File: src/rtl/sram_port_ctrl.sv
// Request/response front end for port 0 of the single-port OpenRAM-style macro.
// Requests drive the macro directly; read data returns through an in-order response FIFO.
module sram_port_ctrl #(
  parameter int ADDR_WIDTH = 27,
  parameter int DATA_WIDTH = 32,
  parameter int RSP_DEPTH  = 2
) (
  input  logic                    clock,
  input  logic                    reset_n,
  // Both channels use valid/ready: a transfer happens on a rising edge where
  // valid && ready; valid must not depend on ready, ready may depend on valid.
  input  logic                    req_valid,
  output logic                    req_ready,
  input  logic                    req_we,
  input  logic [ADDR_WIDTH-1:0]   req_addr,
  input  logic [DATA_WIDTH-1:0]   req_wdata,
  input  logic [DATA_WIDTH/8-1:0] req_wmask,
  output logic                    rsp_valid,
  input  logic                    rsp_ready,
  output logic                    rsp_we,
  output logic [DATA_WIDTH-1:0]   rsp_rdata,
  output logic                    sram_csb,
  output logic                    sram_web,
  output logic [DATA_WIDTH/8-1:0] sram_wmask,
  output logic [ADDR_WIDTH-1:0]   sram_addr,
  output logic [DATA_WIDTH-1:0]   sram_din,
  input  logic [DATA_WIDTH-1:0]   sram_dout
);

  localparam int PTR_W = (RSP_DEPTH > 1) ? $clog2(RSP_DEPTH) : 1;
  localparam int CNT_W = $clog2(RSP_DEPTH + 1);
  localparam logic [PTR_W-1:0] LAST_PTR = PTR_W'(RSP_DEPTH - 1);
  localparam logic [CNT_W:0]   DEPTH_C  = (CNT_W + 1)'(RSP_DEPTH);

  logic                  req_fire;
  logic                  rsp_fire;
  logic                  push;
  logic                  inflight_v;
  logic                  inflight_we;
  logic [CNT_W-1:0]      count;
  logic [PTR_W-1:0]      wr_ptr;
  logic [PTR_W-1:0]      rd_ptr;
  logic [CNT_W:0]        credit;
  logic                  fifo_we   [RSP_DEPTH];
  logic [DATA_WIDTH-1:0] fifo_data [RSP_DEPTH];

  function automatic logic [PTR_W-1:0] ptr_inc(input logic [PTR_W-1:0] p);
    return (p == LAST_PTR) ? '0 : p + PTR_W'(1);
  endfunction

  // Macro port follows the request channel so the macro samples the accepted request itself.
  assign sram_csb   = !req_fire;
  assign sram_web   = !req_we;
  assign sram_wmask = req_we ? req_wmask : '0;
  assign sram_addr  = req_addr;
  assign sram_din   = req_wdata;

  assign rsp_valid = (count != '0);
  assign rsp_fire  = rsp_valid && rsp_ready;
  assign push      = inflight_v;
  assign rsp_we    = fifo_we[rd_ptr];
  assign rsp_rdata = fifo_data[rd_ptr];

  // Slots already owed (stored plus in flight, less the one leaving now) must leave room.
  assign credit    = {1'b0, count} + {{CNT_W{1'b0}}, inflight_v} - {{CNT_W{1'b0}}, rsp_fire};
  assign req_ready = reset_n && (credit < DEPTH_C);
  assign req_fire  = req_valid && req_ready;

  always_ff @(posedge clock or negedge reset_n) begin
    if (!reset_n) begin
      inflight_v  <= 1'b0;
      inflight_we <= 1'b0;
      count       <= '0;
      wr_ptr      <= '0;
      rd_ptr      <= '0;
    end else begin
      inflight_v  <= req_fire;
      inflight_we <= req_we;
      if (push) begin
        wr_ptr <= ptr_inc(wr_ptr);
      end
      if (rsp_fire) begin
        rd_ptr <= ptr_inc(rd_ptr);
      end
      case ({push, rsp_fire})
        2'b10:   count <= count + CNT_W'(1);
        2'b01:   count <= count - CNT_W'(1);
        default: count <= count;
      endcase
    end
  end

  // The macro drives dout after the falling edge, so it is stable at the edge that pushes.
  always_ff @(posedge clock) begin
    if (push) begin
      fifo_we[wr_ptr]   <= inflight_we;
      fifo_data[wr_ptr] <= inflight_we ? '0 : sram_dout;
    end
  end

endmodule

File: config.mk
export PLATFORM = asap7
export DESIGN_NAME = sram_port_ctrl
export DESIGN_NICKNAME = d
export VERILOG_FILES = /design/src/rtl/sram_port_ctrl.sv
export SDC_FILE = /design/constraint.sdc
export NUM_CORES = 1
export LEC_CHECK = 0
export BUFFER_PORTS_ARGS = -buffer_cell BUFx2_ASAP7_75t_R
export CELL_PAD_IN_SITES_DETAIL_PLACEMENT = 0
export CELL_PAD_IN_SITES_GLOBAL_PLACEMENT = 1
export CORE_AREA = 1 1 13 14.3
export CORNER = BC
export CTS_CLUSTER_SIZE = 24
export DETAILED_ROUTE_END_ITERATION = 12
export DIE_AREA = 0 0 14 15.3
export PLACE_DENSITY = 0.79
export SLEW_MARGIN = 20
export SYNTH_ARGS = -nofsm -noshare
export SYNTH_HDL_FRONTEND = slang
export SYNTH_SLANG_ARGS = --single-unit
File: constraint.sdc
# times in ps, capacitances in fF
create_clock -name clock -period 180 [get_ports clock]
set_clock_uncertainty 15 [all_clocks]
set_input_delay 36 -clock clock [delete_from_list [all_inputs] [get_ports clock]]
set_output_delay 36 -clock clock [all_outputs]
set_load 2 [all_outputs]
### Word-level counts from Yosys, hierarchy flattened

Memories as Yosys holds them, arrays and structs flattened.
Index checks and enable logic that the tools add are counted.

* register bits after elaboration: 6
* RAM bits: 66
* memories: 2
* output and inout bits: 100
* logic and storage cells: 30

Memories
* fifo_data: words 2, bits a word 32, read ports 1, clocked after Yosys merged registers in 0, write ports 1, RTL line 45 `logic [DATA_WIDTH-1:0] fifo_data [RSP_DEPTH];`
* fifo_we: words 2, bits a word 1, read ports 1, clocked after Yosys merged registers in 0, write ports 1, RTL line 44 `logic fifo_we [RSP_DEPTH];`

* multiplexer cells: 7
* add/sub/neg operators: 6
* magnitude comparators: 1
* reduce and logical (&&, ||, !) cells: 7
* eq/ne operators: 2

Operators by type and width (count)
* 2-to-1 mux 32 bit: 1
* 2-to-1 mux 1 bit: 4
* 2-to-1 mux 4 bit: 1
* case mux 2 bit (2 select lines): 1
* nonzero test 2 bit: 2
* adder 2 x 1 -> 3 bit: 1
* logical AND 1 bit: 3
* < comparator 3 x 2 -> 1 bit, second input constant: 1
* subtractor 3 x 1 -> 3 bit: 1
* adder 1 bit, second input constant: 2
* adder 2 x 1 -> 2 bit, second input constant: 1
* equality test 2 x 1 -> 1 bit, second input constant: 1
* equality test 2 bit, second input constant: 1
* logical NOT 1 bit: 2
* subtractor 2 x 1 -> 2 bit, second input constant: 1

### Depth between registers and ports, before layout

Gate-level depths: netlist (run 1).

* depth in word-level cells: 7
* gate-level depth with buffers: 5
* mapped depth without buffers: 3

### Worst setup path after synthesis (run 1)

OpenSTA, ideal clock, no wires.

* path kind: reg-to-output
* start: reg count[1]
* end: out sram_csb
* slack: 5.1 ps
* cell stages (with the launch flop): 4
* buffers on the path: 0
* arrival time: 123.9 ps
* data required time: 129.0 ps
* cell sequence: DFFASRHQNx1 -> OA211x2 -> AO21x2 -> NAND2x1

* cells in the longest elaborated chain, start to end: 7

Ends and longest elaborated chain
* from (decl): RTL line 40 `logic [CNT_W-1:0] count;`
* from (signal assigned): RTL line 86 `2'b10: count <= count + CNT_W'(1);`
* from (signal assigned): RTL line 87 `2'b01: count <= count - CNT_W'(1);`
* from (signal assigned): RTL line 88 `default: count <= count;`
* parallel branches: the longest is 2 deep, another holds adder 2 x 1 -> 3 bit
* subtractor 3 x 1 -> 3 bit *: RTL line 65 `assign credit = {1'b0, count} + {{CNT_W{1'b0}}, inflight_v} - {{CNT_W{1'b0}}, rsp_fire};`
* < comparator 3 x 2 -> 1 bit *: RTL line 66 `assign req_ready = reset_n && (credit < DEPTH_C);`
* logical AND 1 bit *: RTL line 66
* named net req_ready: RTL line 13 `output logic req_ready,`
* logical AND 1 bit *: RTL line 67 `assign req_fire = req_valid && req_ready;`
* logical NOT 1 bit *: RTL line 52 `assign sram_csb = !req_fire;`
* to (decl): RTL line 22 `output logic sram_csb,`

Mark *: on every way through the listed nets, which the timed path passes.

### Final worst setup path (run 1)

* start: reg rd_ptr
* end: out rsp_rdata[19]

* cells in the longest elaborated chain, start to end: 1

Ends and longest elaborated chain
* from (decl): RTL line 42 `logic [PTR_W-1:0] rd_ptr;`
* from (signal assigned): RTL line 83 `rd_ptr <= ptr_inc(rd_ptr);`
* memory (2 x 32 bit)
* to (decl): RTL line 21 `output logic [DATA_WIDTH-1:0] rsp_rdata,`

No other way between the ends.

==> results.md, run 1 <==
* First-pass GRT wire length at around 1.7 mm
* Layout area overhead at 19.9%
* Crit path depth at 4
* CP cell instances: BUFx6f -> BUFx4 -> OA21x2 -> BUFx2
* Final WL at 1.12 mm
* I/O pins at 200
* CP bufs+invs at 3
* Sequential area share after synthesis at 40.0%
* Top-count cell post-synth: BUFx2
* Worst-Skew Late Latency at around 47 ps
* DRT antenna net count at 0
* Area occupied by multi-input gates at around 22 um^2
* Crit Reg-Reg Startpoint: inflight_v
* Wirelength per Cell at around 1.8 um
* Post-synthesis cell type count at 27
* Die area at between 200 and 250 um^2
* Clock period minus worst slack at about 230 ps
* Part of the cycle the worst path needs at 127%
* Critical Path Max Stage Delay at about 47 ps
* Crit path max fanout at 10
* Max cap viols at 0
* Die Y-Extent at 15.3 um
* Cell area after synthesis at around 54 um^2
* Clock sink count at slightly above 70
* Number of vias per cell at just over 6
* TritonCTS clock tree: done
* Synth Flop Type: DFFHQNx1
* Worst-path clk slew at between 15 and 20 ps
* CTS max path bufs at 2
* Avg Inst Size Synth at ~0.12 um^2
* Number of global-route vias before repair at 3793
* Worst path required time at 129 ps
* Leak at 39.9 nW
* Failing checks: setup timing
* DP Area at between 50 and 60 um^2
* 1st-pass router iterations at 3
* Vias at 3896
* Fraction of registers with async set/reset at 8.33%
* Ant diodes at 0
* # DRC at 0
* GRT Residual Overflow at 0
* Synthesis Warnings at 1
* FILL cells at between 700 and 800
* Cell type with the largest total area after synthesis: DFFHQNx1
* Die Span X at 14 um
* Routed M2 length at between 400 and 500 um
* Power Total at ~3.8 mW
* Crit-path slowest cell: DFFASRHQNx1
* Finished Layout Cells at roughly 630
* Hold slack at 2.79 ps
* H-tree depth at 3
* Setup crit end kind: output pin
* Pins Over Slew Limit at 0
* Synth top area share at 35.8%
* Largest cells by area after synthesis: DFFHQNx1, BUFx2, OA21x2, NAND2x1, AO21x2
* Crit. Startpoint: rd_ptr
* M4 wire length at 113 um
* RD Place Congestion at 0.528
* Initial DRC Count at 44
* Unrepaired setup endpoints after global routing: yes
* Port bufs at 81
* Design area at 64.5 um^2
* Initial Utilization at approximately a third
* Slew Limit Headroom at 83.6%
* Yosys reg bits at just over 70
* Placed cells at ~570
* Peak Freq at around 4.4 GHz
* Mapped Cells at between 400 and 500
* Num CTS Buffers at 9
* Worst setup SP type: register
* Sequential Area at around 22 um^2
* Status: finished with violations
* Endpoints failing hold at 0
* Setup ws final at -49.2 ps
* Total track usage at under 10%
* PD cells at between 50000 and 60000 nW/um^2
* Root buffer cell: BUFx4
* Synth top cells by count: BUFx2, DFFHQNx1, INVx1
* Core area at about 150 um^2
* Final #Nets at between 600 and 700
* M3 WL at ~490 um
* Post-DP HPWL at approximately 750 um
* Max layer used: M6
* Worst-Margin Slew at ~52 ps
* CP arrival at about 180 ps
* Largest net degree at the start of global routing at between 40 and 50
* Setup-failing EPs final at 36
* Share of layout cells above drive strength 1 at 50.8%
* Std-Cell Rows at 48
* Crit path kind: reg -> out
* R2r worst-path depth at 5
* Cell family with most CP delay: buffers and inverters
* HP Class: in -> async
* Maximum VDD drop at around 0.009 V
-- state kept, by name, summed over array words and instances, names as in the netlist --
| register | cells |
|---|---|
| wr_ptr | 1 |
| rd_ptr | 1 |
| fifo_data | 64 |
| fifo_we | 2 |
| count | 2 |
| inflight_v | 1 |
| inflight_we | 1 |
-- metal layers --
layer / vias to the layer above / track usage (%)
M1: 1554 / -
M2: 1978 / 13.4
M3: 212 / 11.7
M4: 120 / 3.07
M5: 32 / 3.34
M6: 0 / 0.508
M7: - / 0
-- kinds of logic (layout without fill, tap and decap cells) --
kind of cell	after synthesis	after routing	synth area share, %
compound gates	104	104	18.9
xor+xnor	3	3	0.895
buf+inv	157	232	19.7
flops	72	72	40.0
other cells	1	6	0.0813
simple gates	116	116	20.4
-- worst reg2reg max path, stage by stage (launching register included) --
cell and delay [ps]:
DFFASRHQNx1 49, BUFx6f 20, INVx8 17, NAND2x2 14
BUFx6f 21, AO21x1 23
-- where the power goes --
| part | total, mW | leakage, nW | switching, mW | internal (mW) |
|---|---|---|---|---|
| Clock | 0.444 | 1.45 | 0.208 | 0.236 |
| Combinational | 1.99 | 27.2 | 0.894 | 1.10 |
| Sequential | 1.35 | 11.3 | 0.178 | 1.17 |
| Total | 3.79 | 39.9 | 1.28 | 2.51 |
-- worst paths after layout --
path                       slack (ps)               end
max                               -49     rsp_rdata[19]
min                                 3          count[1]
max reg2reg                        11  fifo_data[0][10]
min reg2reg                        22        fifo_we[0]
max in group asynchronous         133            rd_ptr
min in group clock                  4          count[1]
-- layout by cell type (no fill, tap or decap), types with 20 or more instances in the layout --
| cell type | instances |
|---|---|
| NAND2x1 | 28 |
| AO21x1 | 34 |
| AO21x2 | 32 |
| DFFHQNx1 | 66 |
| BUFx2 | 107 |
| AND4x1 | 20 |
| OA21x2 | 35 |
| BUFx3 | 25 |
| AND3x1 | 34 |
| INVx1 | 66 |
-- timing repair --
action	CTS	global route
cloned	1	2
endpoints found under the hold margin	72	0
setup buffers	5	0
pin swaps	6	3
hold buffers	39	0
setup endpoints to repair	36	36
resized for setup	24	10
-- cell type report --
| type | instances | share of cell area (%) |
|---|---|---|
| inverters | 67 | 4.70 |
| clock buffers | 14 | 2.69 |
| repair buffers | 150 | 19.9 |
| multi-input cells | 223 | 34.5 |
| flip-flops and latches | 72 | 33.4 |
| tie cells | 6 | 0.407 |
| well taps | 96 | 4.34 |
| clock inverters | 1 | 0.113 |
-- stage by stage --
stage / util (%) / TNS [ps] / worst slack, ps
detailed placement: 37.4 / -27.3 / -6.03
global route: 41.7 / -1892 / -57.5
finish: 41.7 / -1628 / -49.2
global placement: 37.4 / -9.99 / -4.39
floorplan: - / 0 / 5.10
CTS: 41.3 / -1631 / -49.8
Note: power is estimated with default switching activity, not from simulation.
==> run 2: changes to the inputs <==
--- a/config.mk
+++ b/config.mk
@@ -10,9 +10,11 @@
 export CELL_PAD_IN_SITES_GLOBAL_PLACEMENT = 1
 export CORE_AREA = 1 1 13 14.3
 export CORNER = BC
+export CTS_CLUSTER_DIAMETER = 50
 export CTS_CLUSTER_SIZE = 24
 export DETAILED_ROUTE_END_ITERATION = 12
 export DIE_AREA = 0 0 14 15.3
+export MAX_ROUTING_LAYER = M5
 export PLACE_DENSITY = 0.79
 export SLEW_MARGIN = 20
 export SYNTH_ARGS = -nofsm -noshare
==> results.md, run 2 (synthesized netlist as in run 1, its figures left out) <==
* Status: finished with violations
* Failing checks: setup timing
* Switching power share of the total at 33.8% (about the same)
* Clock period minus worst slack at 233 ps (+4.21 ps)
* Initial Utilization at 34.8% (unchanged)
* Unrepaired setup endpoints after global routing: yes
* Max cap viols at 0 (unchanged)
* CP arrival at 182 ps (+4 ps)
* Total track usage at 8.30% (+1.9 points)
* Die Span X at 14 um (unchanged)
* Post-DP HPWL at 748 um (-0.29%)
* Die Y-Extent at 15.3 um (unchanged)
* Worst-Skew Late Latency at 47 ps (about the same)
* Die area at 214 um^2 (unchanged)
* Wirelength per Cell at 1.74 um (-2.0%)
* Largest Register: fifo_data
* Peak Freq at 4.28 GHz (-1.8%)
* Final WL at 1.09 mm (-2.3%)
* Int Pwr at 2.45 mW (-2.5%)
* Port bufs at 81 (unchanged)
* TritonCTS clock tree: done
* Pins Over Slew Limit at 0 (unchanged)
* DP Area at 57.8 um^2 (unchanged)
* I/O pins at 200 (unchanged)
* # DRC at 0 (unchanged)
* Regs by FF count: fifo_data (64), count (2), fifo_we (2)
* Layout area overhead at 17.9%
* Clk pwr share at 13.3% (+1.6 points)
* Initial DRC Count at 36 (-18%)
* Commonest non-fill, non-tap cell in the layout: BUFx2
* Final #Nets at 626 (-0.48%)
* Design area at 63.4 um^2 (-1.7%)
* Part of the cycle the worst path needs at 130% (+2.3 points)
* Crit path kind: reg -> out
* Ant diodes at 0 (unchanged)
* Comb pwr share at 50.6% (-2.0 points)
* Sequential Area at 21.5 um^2 (unchanged)
* Area occupied by multi-input gates at 21.8 um^2 (-2.1%)
* Setup crit end kind: output pin
* Worst-Margin Slew at 70.1 ps (+17.7 ps)
* GRT Residual Overflow at 0 (unchanged)
* H-tree depth at 3 (unchanged)
* First-pass GRT wire length at 1.73 mm (-1.1%)
* Crit path max fanout at 20 (+10)
* RD Place Congestion at 0.563 (+6.5%)
* Worst path required time at 129 ps (about the same)
* Root buffer cell: BUFx4
* Worst-path clk slew at 17 ps (about the same)
* CTS max path bufs at 2 (unchanged)
* Switch Pwr at 1.25 mW (-2.5%)
* Setup ws final at -53.4 ps (-4.21 ps)
* Fin util at 41.0% (-0.72 points)
* Vias at 3759 (-3.5%)
* FILL cells at 822 (+4.1%)
* Maximum VDD drop at 0.00892 V (+1.5%)
* HP Class: in -> async
* Placed cells at 568 (unchanged)
* Sequential share of power at 36.1% (+0.5 points)
* Clock sink count at 72 (unchanged)
* Largest net degree at the start of global routing at 43 (unchanged)
* Max FFs per register at 64 (unchanged)
* 1st-pass router iterations at 3 (unchanged)
* Number of global-route vias before repair at 3747 (-1.2%)
* Number of vias per cell at 6.00 (-3.2%)
* Power Total at 3.69 mW (-2.5%)
* Slew Limit Headroom at 78.1% (-5.5 points)
* Setup-failing EPs final at 36 (unchanged)
* Num CTS Buffers at 9 (unchanged)
* Worst setup SP type: register
* Endpoints failing hold at 0 (unchanged)
* DRT antenna net count at 0 (unchanged)
* Std-Cell Rows at 48 (unchanged)
* Most frequent cells in the layout: BUFx2, INVx1, DFFHQNx1
* Core area at 155 um^2 (unchanged)
* Leak at 38.7 nW (-3.0%)
* Share of layout cells above drive strength 1 at 49.2% (-1.7 points)
* PD cells at 58300 nW/um^2 (-0.80%)
* Finished Layout Cells at 627 (-0.32%)
-- run 2: changes by cell type in the layout (fill, tap and decap cells not counted), sizes merged --
cell  delta
INV      +2
BUF      -4
-- run 2: power groups by stage --
stage,Clock [mW],Combinational (mW),Sequential [mW]
after floorplan,0,1.42,1.35
after global placement,0,1.79,1.36
after detailed placement,0,1.80,1.36
after CTS,0.496,1.88,1.33
after global routing,0.512,1.96,1.35
final,0.490,1.87,1.33
-- run 2: per-layer routing --
metal	global-route usage [%]	wire length [um]	part of all wire, %
M2	13.6	436	40
M4	2.98	106	9.7
M3	11.8	477	44
M7	-	0	0
M6	-	0	0
M5	3.07	69	6.3
-- run 2: critical path: stages, from the launching register on --
cell,delay [ps]
DFFASRHQNx1,47
BUFx6f,21
BUFx12f,19
NAND2x1,11
OA21x2,16
BUFx2,14
-- run 2: repair_timing --
item,CTS,global route
setup buffers,5,1
hold buffers,39,0
endpoints found under the setup margin,36,36
resized for setup,9,1
endpoints found under the hold margin,72,0
pin swaps,3,1
-- run 2: area by class of cell --
cell class | instances | share of cell area (%)
Inverter | 67 | 4.78
Multi-Input combinational cell | 223 | 34.3
Clock buffer | 13 | 2.88
Tap cell | 96 | 4.42
Clock inverter | 3 | 0.345
Timing Repair Buffer | 147 | 18.9
Sequential cell | 72 | 34.0
Tie cell | 6 | 0.414
-- run 2: final timing paths --
check                           start                to  slack, ps  cells past startpoint
setup / recovery               rd_ptr     rsp_rdata[27]        -53                      5
hold / removal                reset_n        inflight_v          2                      4
setup reg to reg           inflight_v  fifo_data[0][20]         10                      5
hold reg to reg            fifo_we[0]        fifo_we[0]         22                      1
max in group asynchronous     reset_n          count[0]        133                      4
min in group clock          rsp_ready          count[1]          4                      4
-- run 2: per-stage QoR --
| stage | hold WS, ps | worst slack [ps] | setup TNS [ps] |
|---|---|---|---|
| 6_report | 1.93 | -53.4 | -1716 |
| 5_1_grt | 0.0894 | -62.2 | -2007 |
| 4_1_cts | 0.344 | -54.7 | -1756 |
| 3_5_place_dp | 21.8 | -5.37 | -41.1 |
| 3_3_place_gp | 21.5 | -4.39 | -19.1 |
| 2_1_floorplan | 4.10 | 5.10 | 0 |
==> run 3: changes to the inputs <==
--- a/config.mk
+++ b/config.mk
@@ -8,14 +8,14 @@
 export BUFFER_PORTS_ARGS = -buffer_cell BUFx2_ASAP7_75t_R
 export CELL_PAD_IN_SITES_DETAIL_PLACEMENT = 0
 export CELL_PAD_IN_SITES_GLOBAL_PLACEMENT = 1
-export CORE_AREA = 1 1 13 14.3
+export CORE_AREA = 1 1 12.5 13.8
 export CORNER = BC
 export CTS_CLUSTER_DIAMETER = 50
 export CTS_CLUSTER_SIZE = 24
 export DETAILED_ROUTE_END_ITERATION = 12
-export DIE_AREA = 0 0 14 15.3
+export DIE_AREA = 0 0 13.5 14.8
 export MAX_ROUTING_LAYER = M5
-export PLACE_DENSITY = 0.79
+export PLACE_DENSITY = 0.85
 export SLEW_MARGIN = 20
 export SYNTH_ARGS = -nofsm -noshare
 export SYNTH_HDL_FRONTEND = slang
==> constraint.sdc (replaced) <==
# times in ps, capacitances in fF
create_clock -name clock -period 300 [get_ports clock]
set_clock_uncertainty 15 [all_clocks]
set_input_delay 60 -clock clock [delete_from_list [all_inputs] [get_ports clock]]
set_output_delay 60 -clock clock [all_outputs]
set_load 2 [all_outputs]
==> results.md, run 3 (synthesized netlist as in run 1, its figures left out) <==
* Sequential share of power at 39.5% (+3.4 points)
* Worst-Margin Slew at 126 ps (+56.2 ps)
* Cell family with most CP delay: flip-flops
* Max cap viols at 0 (unchanged)
* Max FFs per register at 64 (unchanged)
* Switch Pwr at 0.701 mW (-44%)
* Critical Path Max Stage Delay at 46 ps (about the same)
* Vias at 3569 (-5.1%)
* CP arrival at 202 ps (+19 ps)
* Maximum VDD drop at 0.00585 V (-34%)
* Setup-failing EPs final at 0 (-100%)
* TritonCTS clock tree: done
* Clock period minus worst slack at ~280 ps
* Setup crit end kind: output pin
* Int Pwr at 1.34 mW (-45%)
* Clock sink count at 72 (unchanged)
* Largest net degree at the start of global routing at 67 (+56%)
* Largest Register: fifo_data
* Cts hold-fix bufs at 1 (-97%)
* Final #Nets at 567 (-9.4%)
* Part of the cycle the worst path needs at a little over 90%
* Comb pwr share at 49.1% (-1.5 points)
* Status: finished, final reports clean
* Die area at 200 um^2 (-6.7%)
* Worst-path clk slew at 15 ps (-2 ps)
* Worst setup SP type: register
* 1st-pass router iterations at 2 (-1)
* Total track usage at 8.03% (-0.27 points)
* Worst path required time at 225 ps (+96 ps)
* Initial Utilization at 37.0% (+2.2 points)
* Peak Freq at around 3.6 GHz
* Leak at 33.4 nW (-14%)
* Placed cells at 548 (-3.5%)
* RD Place Congestion at 0.571 (+1.5%)
* Endpoints failing hold at 0 (unchanged)
* Most frequent cells in the layout: BUFx2, INVx1, DFFHQNx1
* Die Span X at 13.5 um (-3.6%)
* Die Y-Extent at 14.8 um (-3.3%)
* Clk pwr share at 11.4% (-1.9 points)
* Core area at 145 um^2 (-6.1%)
* FILL cells at 763 (-7.2%)
* Num CTS Buffers at 9 (unchanged)
* # DRC at 0 (unchanged)
* Ant diodes at 0 (unchanged)
* I/O pins at 200 (unchanged)
* GRT Residual Overflow at 0 (unchanged)
* Share of layout cells above drive strength 1 at 42.0% (-7.1 points)
* Port bufs at 81 (unchanged)
* Fin util at 39.4% (-1.6 points)
* Regs by FF count: fifo_data (64), count (2), fifo_we (2)
* PD cells at 35700 nW/um^2 (-39%)
* First-pass GRT wire length at 1.58 mm (-8.8%)
* Crit-path slowest cell: DFFASRHQNx1
* H-tree depth at 3 (unchanged)
* Layout area overhead at 6.37%
* Fin Setup TNS at 0 ps (+1716 ps)
* Crit path max fanout at 41 (+110%)
* Unrepaired setup endpoints after global routing: no
* Number of global-route vias before repair at 3558 (-5.0%)
* Number of vias per cell at 6.34 (+5.7%)
* HP Class: in -> async
* Post-DP HPWL at 647 um (-14%)
* Wirelength per Cell at 1.77 um (+1.5%)
* Pins Over Slew Limit at 0 (unchanged)
* Finished Layout Cells at 563 (-10%)
* Post-CTS Resized at 0 (-9)
* CTS max path bufs at 2 (unchanged)
* Crit path kind: reg -> out
* CP cell instances: BUFx6f -> NAND2x1 -> OA21x2 -> BUFx2
* Final WL at 994 um (-8.9%)
* Switching power share of the total at 34.4% (+0.57 points)
* Std-Cell Rows at 47 (-2.1%)
* Slew Limit Headroom at 60.5% (-18 points)
* Worst-Skew Late Latency at 45 ps (-2 ps)
* Commonest non-fill, non-tap cell in the layout: BUFx2
* Root buffer cell: BUFx4
* Initial DRC Count at 68 (+89%)
* Power Total at 2.04 mW (-45%)
* CP bufs+invs at 2 (-1)
* Post-CTS Setup Inserts at 0 (-5)
* DRT antenna net count at 0 (unchanged)
-- run 3: final timing paths --
check / from / to / slack [ps] / cells after the start
setup / recovery: rd_ptr / rsp_rdata[31] / 23 / 4
hold / removal: reset_n / inflight_v / 6 / 2
setup reg to reg: inflight_v / fifo_data[0][4] / 101 / 4
hold reg to reg: fifo_we[0] / fifo_we[0] / 22 / 1
max in group asynchronous: reset_n / inflight_we / 251 / 2
min in group clock: req_valid / inflight_v / 13 / 2
-- run 3: power groups by stage --
stage / combinational (mW) / sequential, mW / clock [mW]
final: 1.00 / 0.806 / 0.233
after global routing: 1.05 / 0.816 / 0.247
after CTS: 1.01 / 0.807 / 0.237
after detailed placement: 1.00 / 0.822 / 0
after global placement: 0.998 / 0.820 / 0
after floorplan: 0.852 / 0.810 / 0
-- run 3: layout make-up --
type	instances	area, um^2	area share, %
multi-input combinational	223	21.6	37.8
sequential	72	21.5	37.6
timing repair buffer	88	6.55	11.4
inverter	67	3.03	5.30
tap	94	2.74	4.79
clock buffer	13	1.46	2.55
tie	6	0.262	0.459
-- run 3: stage by stage --
stage	area [um^2]	hold slack, ps	setup WS (ps)
after floorplan	54.0	20.5	101
after global placement	55.6	21.4	70.8
after detailed placement	55.6	22.2	70.6
after CTS	57.1	0.738	35.5
after global routing	57.2	4.41	31.4
final	57.2	6.03	23.4
-- run 3: worst register-to-register path: cells and delay by family (launching register included) --
kind                   cells  stage delay (ps)
AO/OA/AOI/OAI              1               53
buffers and inverters      2               42
flip-flops                 1               40
AND/OR/NAND/NOR            1               42
-- run 3: metal layers --
metal	GRT usage [%]	up-vias	part of all wire, %	wire length [um]
M5	2.73	0	5.6	56
M1	-	1428	-	-
M7	-	-	0	0
M2	12.8	1820	40	402
M4	3.21	162	9.3	92
M6	-	0	0	0
M3	11.6	159	44	442
